### src/rtl/ncm_pkg.sv
// Shared types and constants for the multi-channel NLFSR challenge engine.
package ncm_pkg;

  // Mix phase length is MIX_MULT * CW NLFSR steps.
  localparam int unsigned MIX_MULT = 2;

  typedef enum logic [3:0] {
    StIdle,
    StLoad,
    StGuard,
    StMix,
    StFlush,
    StEval,
    StWait,
    StOut,
    StDone
  } ncm_state_e;

  typedef struct packed {
    int unsigned a;
    int unsigned b;
    int unsigned c;
  } ncm_taps_t;

  // Feedback taps per register width; 56 is the characterised width.
  function automatic ncm_taps_t ncm_taps(input int unsigned cw);
    ncm_taps_t t;
    if (cw == 56) begin
      t.a = 38;
      t.b = 19;
      t.c = 7;
    end else begin
      t.a = (cw * 2) / 3;
      t.b = cw / 3;
      t.c = cw / 8;
    end
    return t;
  endfunction

endpackage

### src/rtl/ncm_nlfsr_p.sv
// Nonlinear feedback shift register: parallel load has priority over stepping.
module ncm_nlfsr_p
  import ncm_pkg::*;
#(
  parameter int unsigned CW = 56
) (
  input  logic          clkr,
  input  logic          rst_n,
  input  logic          load,
  input  logic          step,
  input  logic [CW-1:0] data,
  output logic [CW-1:0] state
);

  localparam ncm_taps_t   Taps = ncm_taps(CW);
  localparam int unsigned TapA = Taps.a;
  localparam int unsigned TapB = Taps.b;
  localparam int unsigned TapC = Taps.c;

  logic [CW-1:0] s_q, s_d;
  logic          fb;

  // Next state: load, step or hold.
  always_comb begin
    fb  = s_q[CW-1] ^ s_q[TapA] ^ (s_q[TapB] & s_q[TapC]);
    s_d = s_q;
    if (load) begin
      s_d = data;
    end else if (step) begin
      s_d = {s_q[CW-2:0], fb};
    end
  end

  // State register, cleared on reset.
  always_ff @(posedge clkr or negedge rst_n) begin
    if (!rst_n) begin
      s_q <= '0;
    end else begin
      s_q <= s_d;
    end
  end

  assign state = s_q;

endmodule

### src/rtl/ncm_engine.sv
// Multi-channel PUF challenge engine: seeds/whitens an NLFSR, drives PUF channels
// through arm/ready/done and majority-votes each channel over repeated evaluations.
// Optional build macro NCM_ENGINE_STABILITY_EN enables per-channel unanimity flags
// and the unstable-response tally (unstable_cnt).
module ncm_engine
  import ncm_pkg::*;
#(
  parameter int unsigned CW   = 56,
  parameter int unsigned NPUF = 2,
  parameter int unsigned RPTW = 4,
  parameter int unsigned CNTW = 8
) (
  input  logic            clkr,
  input  logic            rst_n,
  input  logic            i_go,
  input  logic [CW-1:0]   i_seed,
  input  logic [CW-1:0]   i_key,
  input  logic [CNTW-1:0] i_grd,
  input  logic [RPTW-1:0] i_rpt,
  input  logic [CNTW-1:0] i_chx,
  output logic [CW-1:0]   o_puf_chl,
  output logic            o_puf_arm,
  input  logic            i_puf_ready,
  input  logic            i_puf_done,
  input  logic [NPUF-1:0] i_puf_q,
  output logic [NPUF-1:0] o_resp,
  output logic [NPUF-1:0] o_stable,
  output logic            o_valid,
  input  logic            i_ready,
  output logic            o_done,
  output logic [CW-1:0]   o_state
);

  localparam int unsigned MixLen = MIX_MULT * CW;
  localparam int unsigned MixW   = $clog2(MixLen) + 1;
  localparam int unsigned CycW   = (MixW > CNTW) ? MixW : CNTW;

  localparam logic signed [RPTW:0] AccOne  = 1;
  localparam logic signed [RPTW:0] AccZero = 0;

  ncm_state_e             state_q, state_d;
  logic [CycW-1:0]        cyc_q, cyc_d;
  logic [RPTW-1:0]        rpt_q, rpt_d;
  logic [CNTW-1:0]        run_q, run_d;
  logic                   arm_q, arm_d;
  logic signed [RPTW:0]   accm_q [NPUF];
  logic signed [RPTW:0]   accm_d [NPUF];
  logic                   nl_load, nl_step;
  logic [CW-1:0]          nl_state;
  logic [RPTW-1:0]        rpt_max;
  logic [CNTW-1:0]        chx_max;

  assign rpt_max = (i_rpt == '0) ? RPTW'(1) : i_rpt;
  assign chx_max = (i_chx == '0) ? CNTW'(1) : i_chx;

  ncm_nlfsr_p #(
    .CW(CW)
  ) u_nlfsr (
    .clkr  (clkr),
    .rst_n (rst_n),
    .load  (nl_load),
    .step  (nl_step),
    .data  (i_seed ^ i_key),
    .state (nl_state)
  );

  // Sequencer next-state, counters and vote accumulation.
  always_comb begin
    state_d = state_q;
    cyc_d   = cyc_q;
    rpt_d   = rpt_q;
    run_d   = run_q;
    arm_d   = arm_q;
    accm_d  = accm_q;
    nl_load = 1'b0;
    nl_step = 1'b0;
    unique case (state_q)
      StIdle: begin
        if (i_go) state_d = StLoad;
      end
      StLoad: begin
        nl_load = 1'b1;
        cyc_d   = '0;
        run_d   = '0;
        state_d = (i_grd == '0) ? StMix : StGuard;
      end
      StGuard: begin
        nl_step = 1'b1;
        if ((cyc_q + CycW'(1)) == CycW'(i_grd)) begin
          cyc_d   = '0;
          state_d = StMix;
        end else begin
          cyc_d = cyc_q + CycW'(1);
        end
      end
      StMix: begin
        nl_step = 1'b1;
        if (cyc_q == CycW'(MixLen - 1)) begin
          cyc_d   = '0;
          state_d = StFlush;
        end else begin
          cyc_d = cyc_q + CycW'(1);
        end
      end
      StFlush: begin
        nl_step = 1'b1;
        rpt_d   = '0;
        for (int unsigned k = 0; k < NPUF; k++) accm_d[k] = AccZero;
        if (cyc_q == CycW'(CW - 1)) begin
          cyc_d   = '0;
          state_d = StEval;
        end else begin
          cyc_d = cyc_q + CycW'(1);
        end
      end
      StEval: begin
        if (i_puf_ready) begin
          arm_d   = 1'b1;
          rpt_d   = rpt_q + RPTW'(1);
          state_d = StWait;
        end
      end
      StWait: begin
        if (i_puf_done) begin
          arm_d = 1'b0;
          for (int unsigned k = 0; k < NPUF; k++) begin
            accm_d[k] = i_puf_q[k] ? (accm_q[k] + AccOne) : (accm_q[k] - AccOne);
          end
          state_d = (rpt_q == rpt_max) ? StOut : StEval;
        end
      end
      StOut: begin
        if (i_ready) begin
          run_d   = run_q + CNTW'(1);
          state_d = ((run_q + CNTW'(1)) == chx_max) ? StDone : StFlush;
        end
      end
      StDone: begin
        if (!i_go) state_d = StIdle;
      end
      default: state_d = StIdle;
    endcase
    // Abort: drop to idle, keep NLFSR contents.
    if (!i_go && (state_q != StIdle) && (state_q != StDone)) begin
      state_d = StIdle;
      arm_d   = 1'b0;
      nl_load = 1'b0;
      nl_step = 1'b0;
    end
  end

  // Sequencer state and datapath registers.
  always_ff @(posedge clkr or negedge rst_n) begin
    if (!rst_n) begin
      state_q <= StIdle;
      cyc_q   <= '0;
      rpt_q   <= '0;
      run_q   <= '0;
      arm_q   <= 1'b0;
      for (int unsigned k = 0; k < NPUF; k++) accm_q[k] <= AccZero;
    end else begin
      state_q <= state_d;
      cyc_q   <= cyc_d;
      rpt_q   <= rpt_d;
      run_q   <= run_d;
      arm_q   <= arm_d;
      accm_q  <= accm_d;
    end
  end

  // Majority decision per channel; a tie resolves to 0.
  always_comb begin
    o_resp = '0;
    for (int unsigned k = 0; k < NPUF; k++) o_resp[k] = (accm_q[k] > AccZero);
  end

  assign o_puf_chl = nl_state;
  assign o_state   = nl_state;
  assign o_puf_arm = arm_q;
  assign o_valid   = (state_q == StOut);
  assign o_done    = (state_q == StDone);

`ifdef NCM_ENGINE_STABILITY_EN
  logic [NPUF-1:0]  stable;
  logic [RPTW:0]    mag;
  logic [CNTW-1:0]  unstable_cnt, unstable_cnt_d;

  // Unanimity: every evaluation agreed, so |accm| equals the repeat count.
  always_comb begin
    stable = '0;
    mag    = '0;
    for (int unsigned k = 0; k < NPUF; k++) begin
      mag       = (accm_q[k] < AccZero) ? (AccZero - accm_q[k]) : accm_q[k];
      stable[k] = (mag == {1'b0, rpt_max});
    end
  end

  // Saturating tally of accepted responses with any non-unanimous channel.
  always_comb begin
    unstable_cnt_d = unstable_cnt;
    if (state_q == StLoad) begin
      unstable_cnt_d = '0;
    end else if ((state_q == StOut) && i_go && i_ready && !(&stable) &&
                 (unstable_cnt != '1)) begin
      unstable_cnt_d = unstable_cnt + CNTW'(1);
    end
  end

  // Tally register.
  always_ff @(posedge clkr or negedge rst_n) begin
    if (!rst_n) begin
      unstable_cnt <= '0;
    end else begin
      unstable_cnt <= unstable_cnt_d;
    end
  end

  assign o_stable = stable;
`else
  assign o_stable = '1;
`endif

endmodule

### config.mk
export PLATFORM = ihp-sg13g2
export DESIGN_NAME = ncm_engine
export DESIGN_NICKNAME = d
export VERILOG_FILES = /design/src/rtl/ncm_pkg.sv /design/src/rtl/ncm_nlfsr_p.sv /design/src/rtl/ncm_engine.sv
export SDC_FILE = /design/constraint.sdc
export NUM_CORES = 1
export LEC_CHECK = 0
export ABC_CLOCK_PERIOD_IN_PS = 1400
export CORE_AREA = 20 20 165 168
export DETAILED_ROUTE_END_ITERATION = 16
export DIE_AREA = 0 0 185 188
export DONT_BUFFER_PORTS = 1
export GPL_ROUTABILITY_DRIVEN = 0
export PLACE_DENSITY = 0.71
export SLEW_MARGIN = 0
export SYNTH_ARGS = -nofsm -noshare
export SYNTH_HDL_FRONTEND = slang
export SYNTH_SLANG_ARGS = --single-unit
### constraint.sdc
create_clock -name clkr -period 1.4 [get_ports clkr]
set_clock_uncertainty 0.15 [all_clocks]
set_input_delay 0.21 -clock clkr [delete_from_list [all_inputs] [get_ports clkr]]
set_output_delay 0.21 -clock clkr [all_outputs]
set_load 0.02 [all_outputs]
## Word-level counts from Yosys, hierarchy flattened

Index checks and enable logic that the tools add are counted.
Widths: inputs -> output; s select.

- Bits in registers: 91
- Bits in latches: 0
- Memory bits (writable): 0
- Bits in read-only memories: 0
- Input bits: 140
- Output and inout port bits: 119
- Logic and storage cells: 103
- Memories kept: 0

- Add/subtract/negate cells: 7
- Multiply operators: 0
- Div/mod/pow operators: 0
- Order comparisons: 2
- Equality and inequality tests: 25
- Shift operators: 0
- Multiplexer cells: 37
- Bitwise operators: 4
- Reductions and logical operators: 20

Operators with widths:

| kind | number |
|---|---|
| $mux 56 | 2 |
| $xor 56x56->56 | 1 |
| $mux 4 | 12 |
| $mux 8 | 5 |
| $pmux 4 s9 | 1 |
| $pmux 8 s4 | 1 |
| $pmux 10 s2 | 1 |
| $ne 3x3->1 const B | 6 |
| $add 8x1->8 const B | 2 |
| $eq 4x3->1 const B | 4 |
| $eq 8x8->1 | 2 |
| $logic_not 8->1 | 2 |
| $pmux 8 s2 | 1 |
| $add 5x2->5 const B | 2 |
| $gt 5x1->1 const B | 2 |
| $mux 10 | 1 |
| $mux 5 | 2 |
| $sub 5x2->5 const B | 2 |
| $eq 4x2->1 const B | 2 |
| $eq 8x6->1 const B | 1 |
| $eq 8x7->1 const B | 1 |
| $logic_not 4->1 | 2 |
| $mux 1 | 8 |
| $pmux 4 s2 | 1 |
| other kinds (22) | 31 |

## Logic depth before layout (Yosys ltp)

Gate-level depths: netlist of run 1.

- Word-level depth: 7
- Gate-level depth with buffers: 11
- Mapped depth without buffers: 6

## By module

Synthesis of run 1 repeated with hierarchy kept, for this count alone.

- Cells, all modules: 807
- Area, all modules: 11537.4 um^2

Modules (own cells, without submodules):

| module | times used | cells each | area an instance (um^2) | seq. area each (um^2) |
|---|---|---|---|---|
| ncm_engine | 1 | 498 | 6417.2 | 1714.6 |
| ncm_nlfsr_p | 1 | 309 | 5120.2 | 2743.4 |

## Worst setup path before layout of run 1

Ideal clock, no wire load.

- Path kind: register to register
- Start: reg cyc_q[3]
- End: reg cyc_q[7]
- Library setup time: 119 ps
- Data arrival time: 1245 ps
- Data required time: 1131 ps
- Slack: -114 ps
- Cell stages (with the launch flop): 11
- Period minus slack after synthesis: 1514 ps
- Cell sequence: dfrbpq_1 -> buf_8 -> and4_1 -> buf_2 -> and4_2 -> o21ai_1 -> a221oi_1 -> buf_4 -> buf_16 -> a22oi_1 -> a21o_1

- Longest elaborated chain between the ends: 4

RTL lines:

| item | line | text |
|---|---|---|
| start: declaration | ncm_engine.sv:42 | `logic [CycW-1:0] cyc_q, cyc_d;` |
| start signal: assignment | ncm_engine.sv:163 | `cyc_q <= cyc_d;` |
| $add 8x1->8 | n/a |  |
| $eq 8x8->1 | ncm_engine.sv:89 | `if ((cyc_q + CycW'(1)) == CycW'(i_grd)) begin` |
| $mux 8 | ncm_engine.sv:89 |  |
| $pmux 8 s4 * | ncm_engine.sv:77 | `unique case (state_q)` |

Every way passes the cells marked *; elsewhere a longest branch is shown, timed or not.
A chain may end at the register's enable or synchronous reset.

## Final worst setup path of run 1

- Start: reg cyc_q[1]
- End: reg cyc_q[4]

The elaborated chain is that of the path after synthesis.

==> results of run 1 <==
==> sequential cells by signal, summed over array words and instances (netlist names) <==
name / cells
cyc_q: 8
accm_q: 10
state_q: 4
u_nlfsr.state: 56
o_puf_arm: 1
rpt_q: 4
run_q: 8
==> layout make-up <==
cell class	instances	area (um2)	area share, %
repair buffers	229	2740	19.7
inverters	13	72.6	0.523
clock buffers	17	749	5.40
clock inverters	5	27.2	0.196
tie cells	2	14.5	0.105
multi-input cells	580	5800	41.8
flip-flops and latches	91	4470	32.3
==> cell usage in the layout, fill, tap and decap left out, drive strengths merged <==
cell type / n
a21o: 11
nor3: 16
mux2: 7
or2: 8
a221oi: 8
and2: 11
a22oi: 6
xnor2: 71
and4: 7
nand2: 91
nand3: 21
xor2: 12
dlygate4sd3: 90
or3: 2
and3: 7
o21ai: 90
a21oi: 76
dfrbpq: 91
nand2b: 15
tiehi: 2
inv: 18
nand4: 6
nor4: 10
buf: 156
nand3b: 4
nor2b: 11
nor2: 89
or4: 1
==> power breakdown <==
group          internal, uW  switching, uW
clock network          1720            838
registers              4720           1230
logic                  1930           2270
==> through the flow <==
| step | total power (uW) | setup TNS (ns) | instances | setup slack [ns] | hold WS (ns) |
|---|---|---|---|---|---|
| 2_1_floorplan | 8760 | -0.770 | 802 | -0.107 | 0.127 |
| 3_3_place_gp | 9260 | -0.759 | 803 | -0.104 | 0.134 |
| 3_5_place_dp | 9450 | -2.16 | 803 | -0.216 | 0.141 |
| 4_1_cts | 12300 | -1.44 | 918 | -0.159 | -0.0910 |
| 5_1_grt | 13300 | -2.03 | 937 | -0.215 | -0.0926 |
| 6_report | 12700 | -1.12 | 937 | -0.134 | -0.111 |
==> repair_timing <==
item                                   4_1_cts  5_1_grt
pin swaps                                    6       16
hold buffers                                87        3
setup buffers                                6       16
resized for setup                           12       38
setup endpoints to repair                   22       60
endpoints found under the hold margin      105       23
==> per-layer routing <==
layer | vias to the layer above | share of wire, %
Metal1 | 2970 | -
Metal2 | 2864 | 53
Metal3 | 284 | 42
Metal4 | 4 | 5.3
Metal5 | - | 0.021
==> cells by family (layout without fill, tap and decap cells) <==
| family | Yosys count | in the layout | share of synthesized area, % |
|---|---|---|---|
| compound gates | 191 | 191 | 16.1 |
| xor+xnor | 83 | 83 | 10.6 |
| buf+inv | 129 | 264 | 10.5 |
| flops | 91 | 91 | 39.3 |
| mux | 7 | 7 | 1.13 |
| other cells | 1 | 2 | 0.0639 |
| simple gates | 299 | 299 | 22.3 |
==> how the worst min path moves through the flow <==
stage,depth (start not counted),to,slack (ns),start
after floorplan,2,run_q[7],0.13,run_q[7]
after global placement,2,u_nlfsr.state[19],0.13,u_nlfsr.state[19]
after detailed placement,2,u_nlfsr.state[19],0.14,u_nlfsr.state[19]
after CTS,0,u_nlfsr.state[33],-0.09,rst_n
after global routing,0,run_q[7],-0.09,rst_n
final,0,run_q[7],-0.11,rst_n
==> worst max-delay path, delay by kind of cell, from the launching register on <==
family	cells	cell delay (ns)
DFF	1	0.20
buffers and inverters	3	0.31
and+or+nand+nor	3	0.30
AOI/OAI and AO/OA	3	0.46
==> results by group, run 1 <==
Synth
  • Cells after Synth: 801
  • Main area contributors after synthesis: dfrbpq_1 (39%), xnor2_1 (9.1%), o21ai_1 (7.2%)
  • Most common cell in the synthesized netlist: dfrbpq_1
  • Post-Syn Area per Cell: between 10 and 15 um2
  • Unique masters post-synth: 38
  • Seq/Total Area, Yosys: about 39%
  • Synth top area share: 39.3%
  • Predominant post-synthesis flop cell: dfrbpq_1
  • Post-synth top cells: dfrbpq_1 (91), o21ai_1 (90), nand2_1 (89)
  • Seq cells post-synth: 91
  • Syn. warnings: 1
  • Synthesized area: 11400 um2
  • Cell taking the most area after synthesis: dfrbpq_1

GRT
  • Antenna violations before repair: 0
  • Metal2 Use GR: 27.8%
  • First-pass GRT wire length: 42600 um
  • GRT busiest layer: Metal2
  • Total GRT Usage: 10.7%
  • Number of global-route vias before repair: 5880
  • Largest net degree at the start of global routing: between 90 and 100
  • GRT Residual Overflow: 0
  • Metal4 GRT Util: 0.533%
  • Metal3 global-route usage: 15.7%

Drt
  • Via count: 6122
  • DR WL Metal4: 1510 um
  • Metal2 WL: between 15000 and 20000 um
  • DRT Wirelength: around 29000 um
  • Iteration-0 DRC Markers: 463
  • DR pass1 iterations: 5
  • DRC: 0
  • Wire per inst: 30.6 um
  • Routed wl Metal3: 12000 um
  • Vias/cell: 6.53
  • Post-route ant nets: 0

Floorplanning
  • Die Wd: 185 um
  • IO Pins: roughly 260
  • DIE AREA: ~35000 um2
  • Chip height: 188 um
  • Starting Density: 54.7%
  • Core area: between 20000 and 25000 um2
  • # rows: 38
  • # Taps: 0

Critical path
  • R2R setup slack: -0.13 ns
  • R2R Path Start: cyc_q[1]
  • CP startpoint: cyc_q[1]
  • Crit-path max cell delay: 0.20 ns
  • Worst path slowest cell: dfrbpq_2
  • Reg2Reg Depth: 9
  • Crit end category: flop
  • Crit path to: cyc_q[4]
  • Startpoint types: flop
  • Setup Crit Path Kind: reg2reg
  • R2R Path End: cyc_q[4]
  • WP data arrival: about 1.6 ns
  • CP cell instances: buf_1 > and3_2 > a221oi_1 > a221oi_1 > a221oi_1 > buf_2 > buf_8 > nand3_1 > and3_1
  • CP required: 1.43 ns
  • Crit Path Max Fanout: 6
  • CP dominant cell by count: a221oi_1

Timing
  • Crit path time final: 1.53 ns
  • RSZ-0062 raised after global routing: yes
  • Fin crit share: 110%
  • Final Hold Viols: 70
  • Worst slew pin tran: 0.614 ns
  • Min Hold Slack: -0.111 ns
  • Slew margin rel.: 75.5%
  • Fin. max-slew vios: 0
  • Peak Freq: 652 MHz
  • Max-fanout violation count: 2
  • Setup violators final: 11
  • Final setup margin: -0.134 ns

Placement
  • Hpwl dp: 19900 um
  • DP Area: 11200 um2
  • Port buffer count: 0

Clock tree
  • Clock Root Buffer: buf_8
  • Clock latency at the later pin of the worst-skew pair: 0.29 ns
  • Sink Count: 91
  • Clock buffer depth: 2
  • Number of CTS-inserted buffers: 17
  • CTS tree: built
  • Max H-tree Level: 4
  • Clk slew on worst S/H paths: 0.03 ns

Run status
  • Failing checks: hold timing, fanout limit, setup timing
  • Status: finished with violations

Layout
  • Total Nets Final: between 1k and 1.5k
  • Utilization after layout: 66.8%
  • Diode count: 0
  • Layout cell share with drive strength beyond 1: 10.5%
  • Fillers: 961
  • Area growth, synth to finish: 22.2%
  • Post-route cell area: around 14000 um2

Pwr
  • Pwr Density: 917 nW/um2
  • Leakage power: 0.544 uW
  • Worst VDD drop: 12.9 mV

Flow run
  • MaxCap Viol Count: 0

Min path
  • Hold crit path type: in2async
(Power assumes the default switching activity.)
==> run 2: changes to the inputs <==
--- a/config.mk
+++ b/config.mk
@@ -12,6 +12,7 @@
 export DONT_BUFFER_PORTS = 1
 export GPL_ROUTABILITY_DRIVEN = 0
 export PLACE_DENSITY = 0.71
+export SKIP_LAST_GASP = 1
 export SLEW_MARGIN = 0
 export SYNTH_ARGS = -nofsm -noshare
 export SYNTH_HDL_FRONTEND = slang
==> results by group, run 2 (synthesized netlist as in run 1, its figures left out) <==
Critical path
  • Buf/Inv on CP: 3 (unchanged)
  • Reg2Reg Depth: 9 (unchanged)
  • CP delay by family, top: compound AO/OA/AOI/OAI gates (unchanged)
  • Startpoint types: flop (unchanged)
  • Crit-path max cell delay: 0.20 ns (about the same)
  • Worst path slowest cell: dfrbpq_2 (unchanged)
  • CP cell instances: buf_1 > and3_2 > a221oi_1 > a221oi_1 > a221oi_1 > buf_2 > buf_8 > nand3_1 > and3_1 (unchanged)
  • R2R Path Start: cyc_q[1] (unchanged)
  • Crit Path Max Fanout: 6 (unchanged)
  • R2R setup slack: -0.13 ns (about the same)
  • R2R Path End: cyc_q[4] (unchanged)
  • CP required: 1.43 ns (about the same)
  • Crit end category: flop (unchanged)
  • CP dominant cell by count: a221oi_1 (unchanged)
  • Setup Crit Path Kind: reg2reg (unchanged)
  • Crit path depth: 9 (unchanged)
  • WP data arrival: 1.57 ns (about the same)

Timing
  • Fin crit share: 110% (unchanged)
  • Max-fanout violation count: 2 (unchanged)
  • Final Hold Viols: 70 (unchanged)
  • Min Hold Slack: -0.111 ns (about the same)
  • Final setup margin: -0.134 ns (unchanged)
  • Slew margin rel.: 75.5% (about the same)
  • Setup violators final: 11 (unchanged)
  • Total Neg Setup Slack: -1.12 ns (about the same)
  • Peak Freq: 652 MHz (unchanged)
  • Worst slew pin tran: 0.614 ns (about the same)
  • Crit path time final: 1.53 ns (unchanged)
  • RSZ-0062 raised after global routing: yes (unchanged)
  • Fin. max-slew vios: 0 (unchanged)

GRT
  • GRT Residual Overflow: 0 (unchanged)
  • Number of global-route vias before repair: 5880 (unchanged)
  • First-pass GRT wire length: 42600 um (unchanged)
  • Total GRT Usage: 10.7% (unchanged)
  • Largest net degree at the start of global routing: 92 (unchanged)
  • Antenna violations before repair: 0 (unchanged)

Drt
  • DRT Wirelength: 28600 um (about the same)
  • Iteration-0 DRC Markers: 467 (was 463)
  • DR pass1 iterations: 5 (unchanged)
  • Post-route ant nets: 0 (unchanged)
  • Via count: 6111 (was 6122)
  • Wire per inst: 30.5 um (was 30.6 um)
  • Vias/cell: 6.52 (was 6.53)
  • DRC: 0 (unchanged)

Floorplanning
  • # Taps: 0 (unchanged)
  • Die Wd: 185 um (unchanged)
  • DIE AREA: 34800 um2 (unchanged)
  • Chip height: 188 um (unchanged)
  • Starting Density: 54.7% (unchanged)
  • Core area: 20800 um2 (unchanged)
  • # rows: 38 (unchanged)
  • IO Pins: 259 (unchanged)

Placement
  • Hpwl dp: 19900 um (unchanged)
  • Dpl ws: -0.216 ns (unchanged)
  • Port buffer count: 0 (unchanged)
  • DP Area: 11200 um2 (unchanged)

Clock tree
  • Clock Root Buffer: buf_8 (unchanged)
  • Max H-tree Level: 4 (unchanged)
  • Number of CTS-inserted buffers: 17 (unchanged)
  • Sink Count: 91 (unchanged)
  • Clk slew on worst S/H paths: 0.03 ns (about the same)
  • Clock buffer depth: 2 (unchanged)
  • Clock latency at the later pin of the worst-skew pair: 0.29 ns (about the same)
  • CTS tree: built (unchanged)

Pwr
  • Leakage power: 0.544 uW (unchanged)
  • Worst VDD drop: 12.9 mV (about the same)
  • Pwr Density: 917 nW/um2 (about the same)
  • Total power: 12700 uW (about the same)

Run status
  • Failing checks: hold timing, fanout limit, setup timing (unchanged)
  • Status: finished with violations (unchanged)

Layout
  • Fillers: 961 (unchanged)
  • Seq. cell area: 4470 um2 (unchanged)
  • Diode count: 0 (unchanged)
  • Multi-input gate area: 5800 um2 (unchanged)
  • Total Nets Final: 1074 (unchanged)
  • Area growth, synth to finish: 22.2% (unchanged)
  • Post-route cell area: 13900 um2 (unchanged)
  • Most common cell after layout, fill and taps aside: buf_1 (unchanged)
  • Most frequent cells in the layout: buf_1 (93), o21ai_1 (90), dlygate4sd3_1 (90) (unchanged)
  • Max FFs per register: 56 (unchanged)
  • Layout cell share with drive strength beyond 1: 10.5% (unchanged)

Flow run
  • MaxCap Viol Count: 0 (unchanged)

Min path
  • Hold crit path type: in2async (unchanged)
[run 2: cell counts in the layout (fill, tap and decap cells not counted)]
No cell type changed its count.
[run 2: how the worst max path moves through the flow]
| stage | start | endpoint | slack [ns] |
|---|---|---|---|
| 6_report | cyc_q[1] | cyc_q[4] | -0.13 |
| 3_3_place_gp | cyc_q[0] | state_q[1] | -0.10 |
| 4_1_cts | cyc_q[1] | cyc_q[1] | -0.16 |
| 2_1_floorplan | cyc_q[2] | cyc_q[7] | -0.11 |
| 3_5_place_dp | cyc_q[2] | state_q[1] | -0.22 |
| 5_1_grt | cyc_q[2] | cyc_q[4] | -0.21 |
[run 2: layout make-up]
class                   instances  share of cell area [%]
clock buffers                  17                    5.40
inverters                      13                   0.523
clock inverters                 5                   0.196
tie cells                       2                   0.105
flip-flops and latches         91                    32.3
multi-input cells             580                    41.8
repair buffers                229                    19.7
[run 2: layer usage]
metal	track usage, %	wire, um	vias up
Metal1	-	-	2969
Metal2	27.8	15100	2854
Metal3	15.7	12000	284
Metal4	0.533	1510	4
Metal5	0	6	-
[run 2: worst reg2reg max path, stage delays in order (launching register included)]
cell,delay [ns]
dfrbpq_2,0.20
buf_1,0.08
and3_2,0.10
a221oi_1,0.20
a221oi_1,0.15
a221oi_1,0.11
buf_2,0.14
buf_8,0.09
nand3_1,0.10
and3_1,0.10
[run 2: repair_timing]
item                                    in CTS  in global routing
endpoints found under the setup margin      22                 60
hold buffers                                87                  3
setup buffers                                6                 16
pin swaps                                    6                 16
endpoints found under the hold margin      105                 23
gates resized for setup                     12                 38
[run 2: power by group]
part / total, uW / internal (uW) / switching, uW
sequential: 5950 / 4720 / 1230
clock: 2560 / 1720 / 839
combinational: 4210 / 1930 / 2270
[run 2: through the flow]
| stage | std cells | util (%) |
|---|---|---|
| after floorplan | 802 | - |
| after global placement | 803 | 54.1 |
| after detailed placement | 803 | 54.1 |
| after CTS | 918 | 65.1 |
| after global routing | 937 | 66.8 |
| final | 937 | 66.8 |
==> run 3: changes to the inputs <==
--- a/config.mk
+++ b/config.mk
@@ -7,6 +7,7 @@
 export LEC_CHECK = 0
 export ABC_CLOCK_PERIOD_IN_PS = 1400
 export CORE_AREA = 20 20 165 168
+export CTS_BUF_LIST = sg13g2_buf_8
 export DETAILED_ROUTE_END_ITERATION = 16
 export DIE_AREA = 0 0 185 188
 export DONT_BUFFER_PORTS = 1
==> results by group, run 3 (synthesized netlist as in run 1, its figures left out) <==
Critical path
  • Crit end category: flop (unchanged)
  • Crit Path Max Fanout: 6 (unchanged)
  • WP data arrival: 1.49 ns (was 1.57 ns)
  • CP required: 1.37 ns (was 1.43 ns)
  • Startpoint types: flop (unchanged)
  • Setup Crit Path Kind: reg2reg (unchanged)

Drt
  • Iteration-0 DRC Markers: 428 (was 467)
  • Vias/cell: 6.52 (about the same)
  • Post-route ant nets: 0 (unchanged)
  • Wire per inst: 30.0 um (was 30.5 um)
  • DRC: 0 (unchanged)
  • DRT Wirelength: 25500 um (was 28600 um)
  • DR pass1 iterations: 4 (was 5)
  • Via count: 5528 (was 6111)

Timing
  • Crit path time final: 1.52 ns (was 1.53 ns)
  • Setup violators final: 12 (was 11)
  • RSZ-0062 raised after global routing: yes (unchanged)
  • Fin crit share: 109% (was 110%)
  • Slew margin rel.: 88.4% (was 75.5%)
  • Peak Freq: 657 MHz (was 652 MHz)
  • Fin. max-slew vios: 0 (unchanged)
  • Final setup margin: -0.122 ns (was -0.134 ns)
  • Total Neg Setup Slack: -0.928 ns (was -1.12 ns)
  • Min Hold Slack: -0.0471 ns (was -0.111 ns)
  • Max-fanout violation count: 1 (was 2)
  • Worst slew pin tran: 0.292 ns (was 0.614 ns)
  • Final Hold Viols: 81 (was 70)

Layout
  • Layout Cells excl Fill: 848 (was 937)
  • Layout cell share with drive strength beyond 1: 10.5% (about the same)
  • Diode count: 0 (unchanged)
  • Max FFs per register: 56 (unchanged)
  • Most frequent cells in the layout: o21ai_1 (90), buf_1 (90), nand2_1 (87) (was buf_1 (93), o21ai_1 (90), dlygate4sd3_1 (90))
  • Area growth, synth to finish: 5.93% (was 22.2%)
  • Post-route cell area: 12000 um2 (was 13900 um2)
  • Total Nets Final: 985 (was 1074)

Pwr
  • Leakage power: 0.602 uW (was 0.544 uW)
  • Worst VDD drop: 7.65 mV (was 12.9 mV)
  • Total power: 11300 uW (was 12700 uW)
  • Pwr Density: 941 nW/um2 (was 917 nW/um2)

GRT
  • GRT Residual Overflow: 0 (unchanged)
  • Total GRT Usage: 9.70% (was 10.7%)
  • First-pass GRT wire length: 38900 um (was 42600 um)
  • Number of global-route vias before repair: 5472 (was 5880)
  • Largest net degree at the start of global routing: 85 (was 92)
  • Antenna violations before repair: 0 (unchanged)

Floorplanning
  • IO Pins: 259 (unchanged)
  • # Taps: 0 (unchanged)
  • Starting Density: 54.7% (unchanged)
  • Core area: 20800 um2 (unchanged)
  • Chip height: 188 um (unchanged)
  • Die Wd: 185 um (unchanged)
  • DIE AREA: 34800 um2 (unchanged)
  • # rows: 38 (unchanged)

Placement
  • DP Area: 11200 um2 (unchanged)
  • Hpwl dp: 19900 um (unchanged)
  • Placed cells: 803 (unchanged)
  • Port buffer count: 0 (unchanged)

Clock tree
  • Clock latency at the later pin of the worst-skew pair: 0.23 ns (was 0.29 ns)
  • Max H-tree Level: 4 (unchanged)
  • Clock Root Buffer: buf_8 (unchanged)
  • Number of CTS-inserted buffers: 17 (unchanged)
  • Clk slew on worst S/H paths: 0.03 ns (about the same)
  • Clock buffer depth: 2 (unchanged)
  • Sink Count: 91 (unchanged)
  • CTS tree: built (unchanged)

Run status
  • Failing checks: hold timing, fanout limit, setup timing (unchanged)
  • Status: finished with violations (unchanged)

Min path
  • Hold crit path type: in2async (unchanged)

Flow run
  • MaxCap Viol Count: 0 (unchanged)
==> run 3: cell count changes in the layout (fill, tap and decap cells not counted), sizes merged <==
cell / previous run / this run
dlygate4sd3: 90 / 5
buf: 156 / 152
==> run 3: final cells by class <==
class	instances	area (um2)
repair buffers	140	1280
flip-flops and latches	91	4470
multi-input cells	580	5760
clock inverters	5	27.2
tie cells	2	14.5
fillers	1161	8730
inverters	13	72.6
clock buffers	17	401
==> run 3: final timing paths <==
path                                           to               from  cells past startpoint  slack [ns]
worst max-delay path                     cyc_q[4]           cyc_q[1]                      9       -0.12
worst min-delay path            u_nlfsr.state[32]              rst_n                      0       -0.05
min in group clkr                      state_q[1]               i_go                      3        0.03
worst min register to register  u_nlfsr.state[19]  u_nlfsr.state[19]                      2        0.15
worst max register to register           cyc_q[4]           cyc_q[1]                      9       -0.12
max in group asynchronous       u_nlfsr.state[35]              rst_n                      1        0.63
==> run 3: power breakdown <==
part / switching (uW) / internal (uW)
Sequential: 1210 / 4720
Combinational: 2120 / 1680
Clock: 690 / 896
Total: 4020 / 7300
==> run 3: repair_timing <==
item                       in CTS  in global routing
hold endpoints to repair        9                  0
hold buffers                    5                  0
resized for setup               7                 30
pin swaps                       5                 16
setup buffers                   5                 13
setup endpoints to repair      23                 74
==> run 3: critical path, stage by stage, from the launching register on <==
cell and delay (ns):
dfrbpq_2 0.20, buf_2 0.08, and3_2 0.10, a221oi_1 0.18, a221oi_1 0.14, a221oi_1 0.11, buf_2 0.14, buf_8 0.09
nand3_1 0.10, and3_1 0.11
==> run 3: layer usage <==
metal / wire [um] / track usage [%] / share of wire (%) / vias to the layer above
Metal1: - / - / - / 2790
Metal2: 13400 / 24.6 / 53 / 2559
Metal3: 11200 / 15.1 / 44 / 176
Metal4: 880 / 0.0508 / 3.5 / 3
Metal5: 13 / 0 / 0.051 / -
==> run 3: stage by stage <==
stage          utilization [%]  setup slack (ns)
2_1_floorplan                -            -0.107
3_3_place_gp              54.1            -0.104
3_5_place_dp              54.1            -0.216
4_1_cts                   56.8            -0.152
5_1_grt                   58.0            -0.215
6_report                  58.0            -0.122
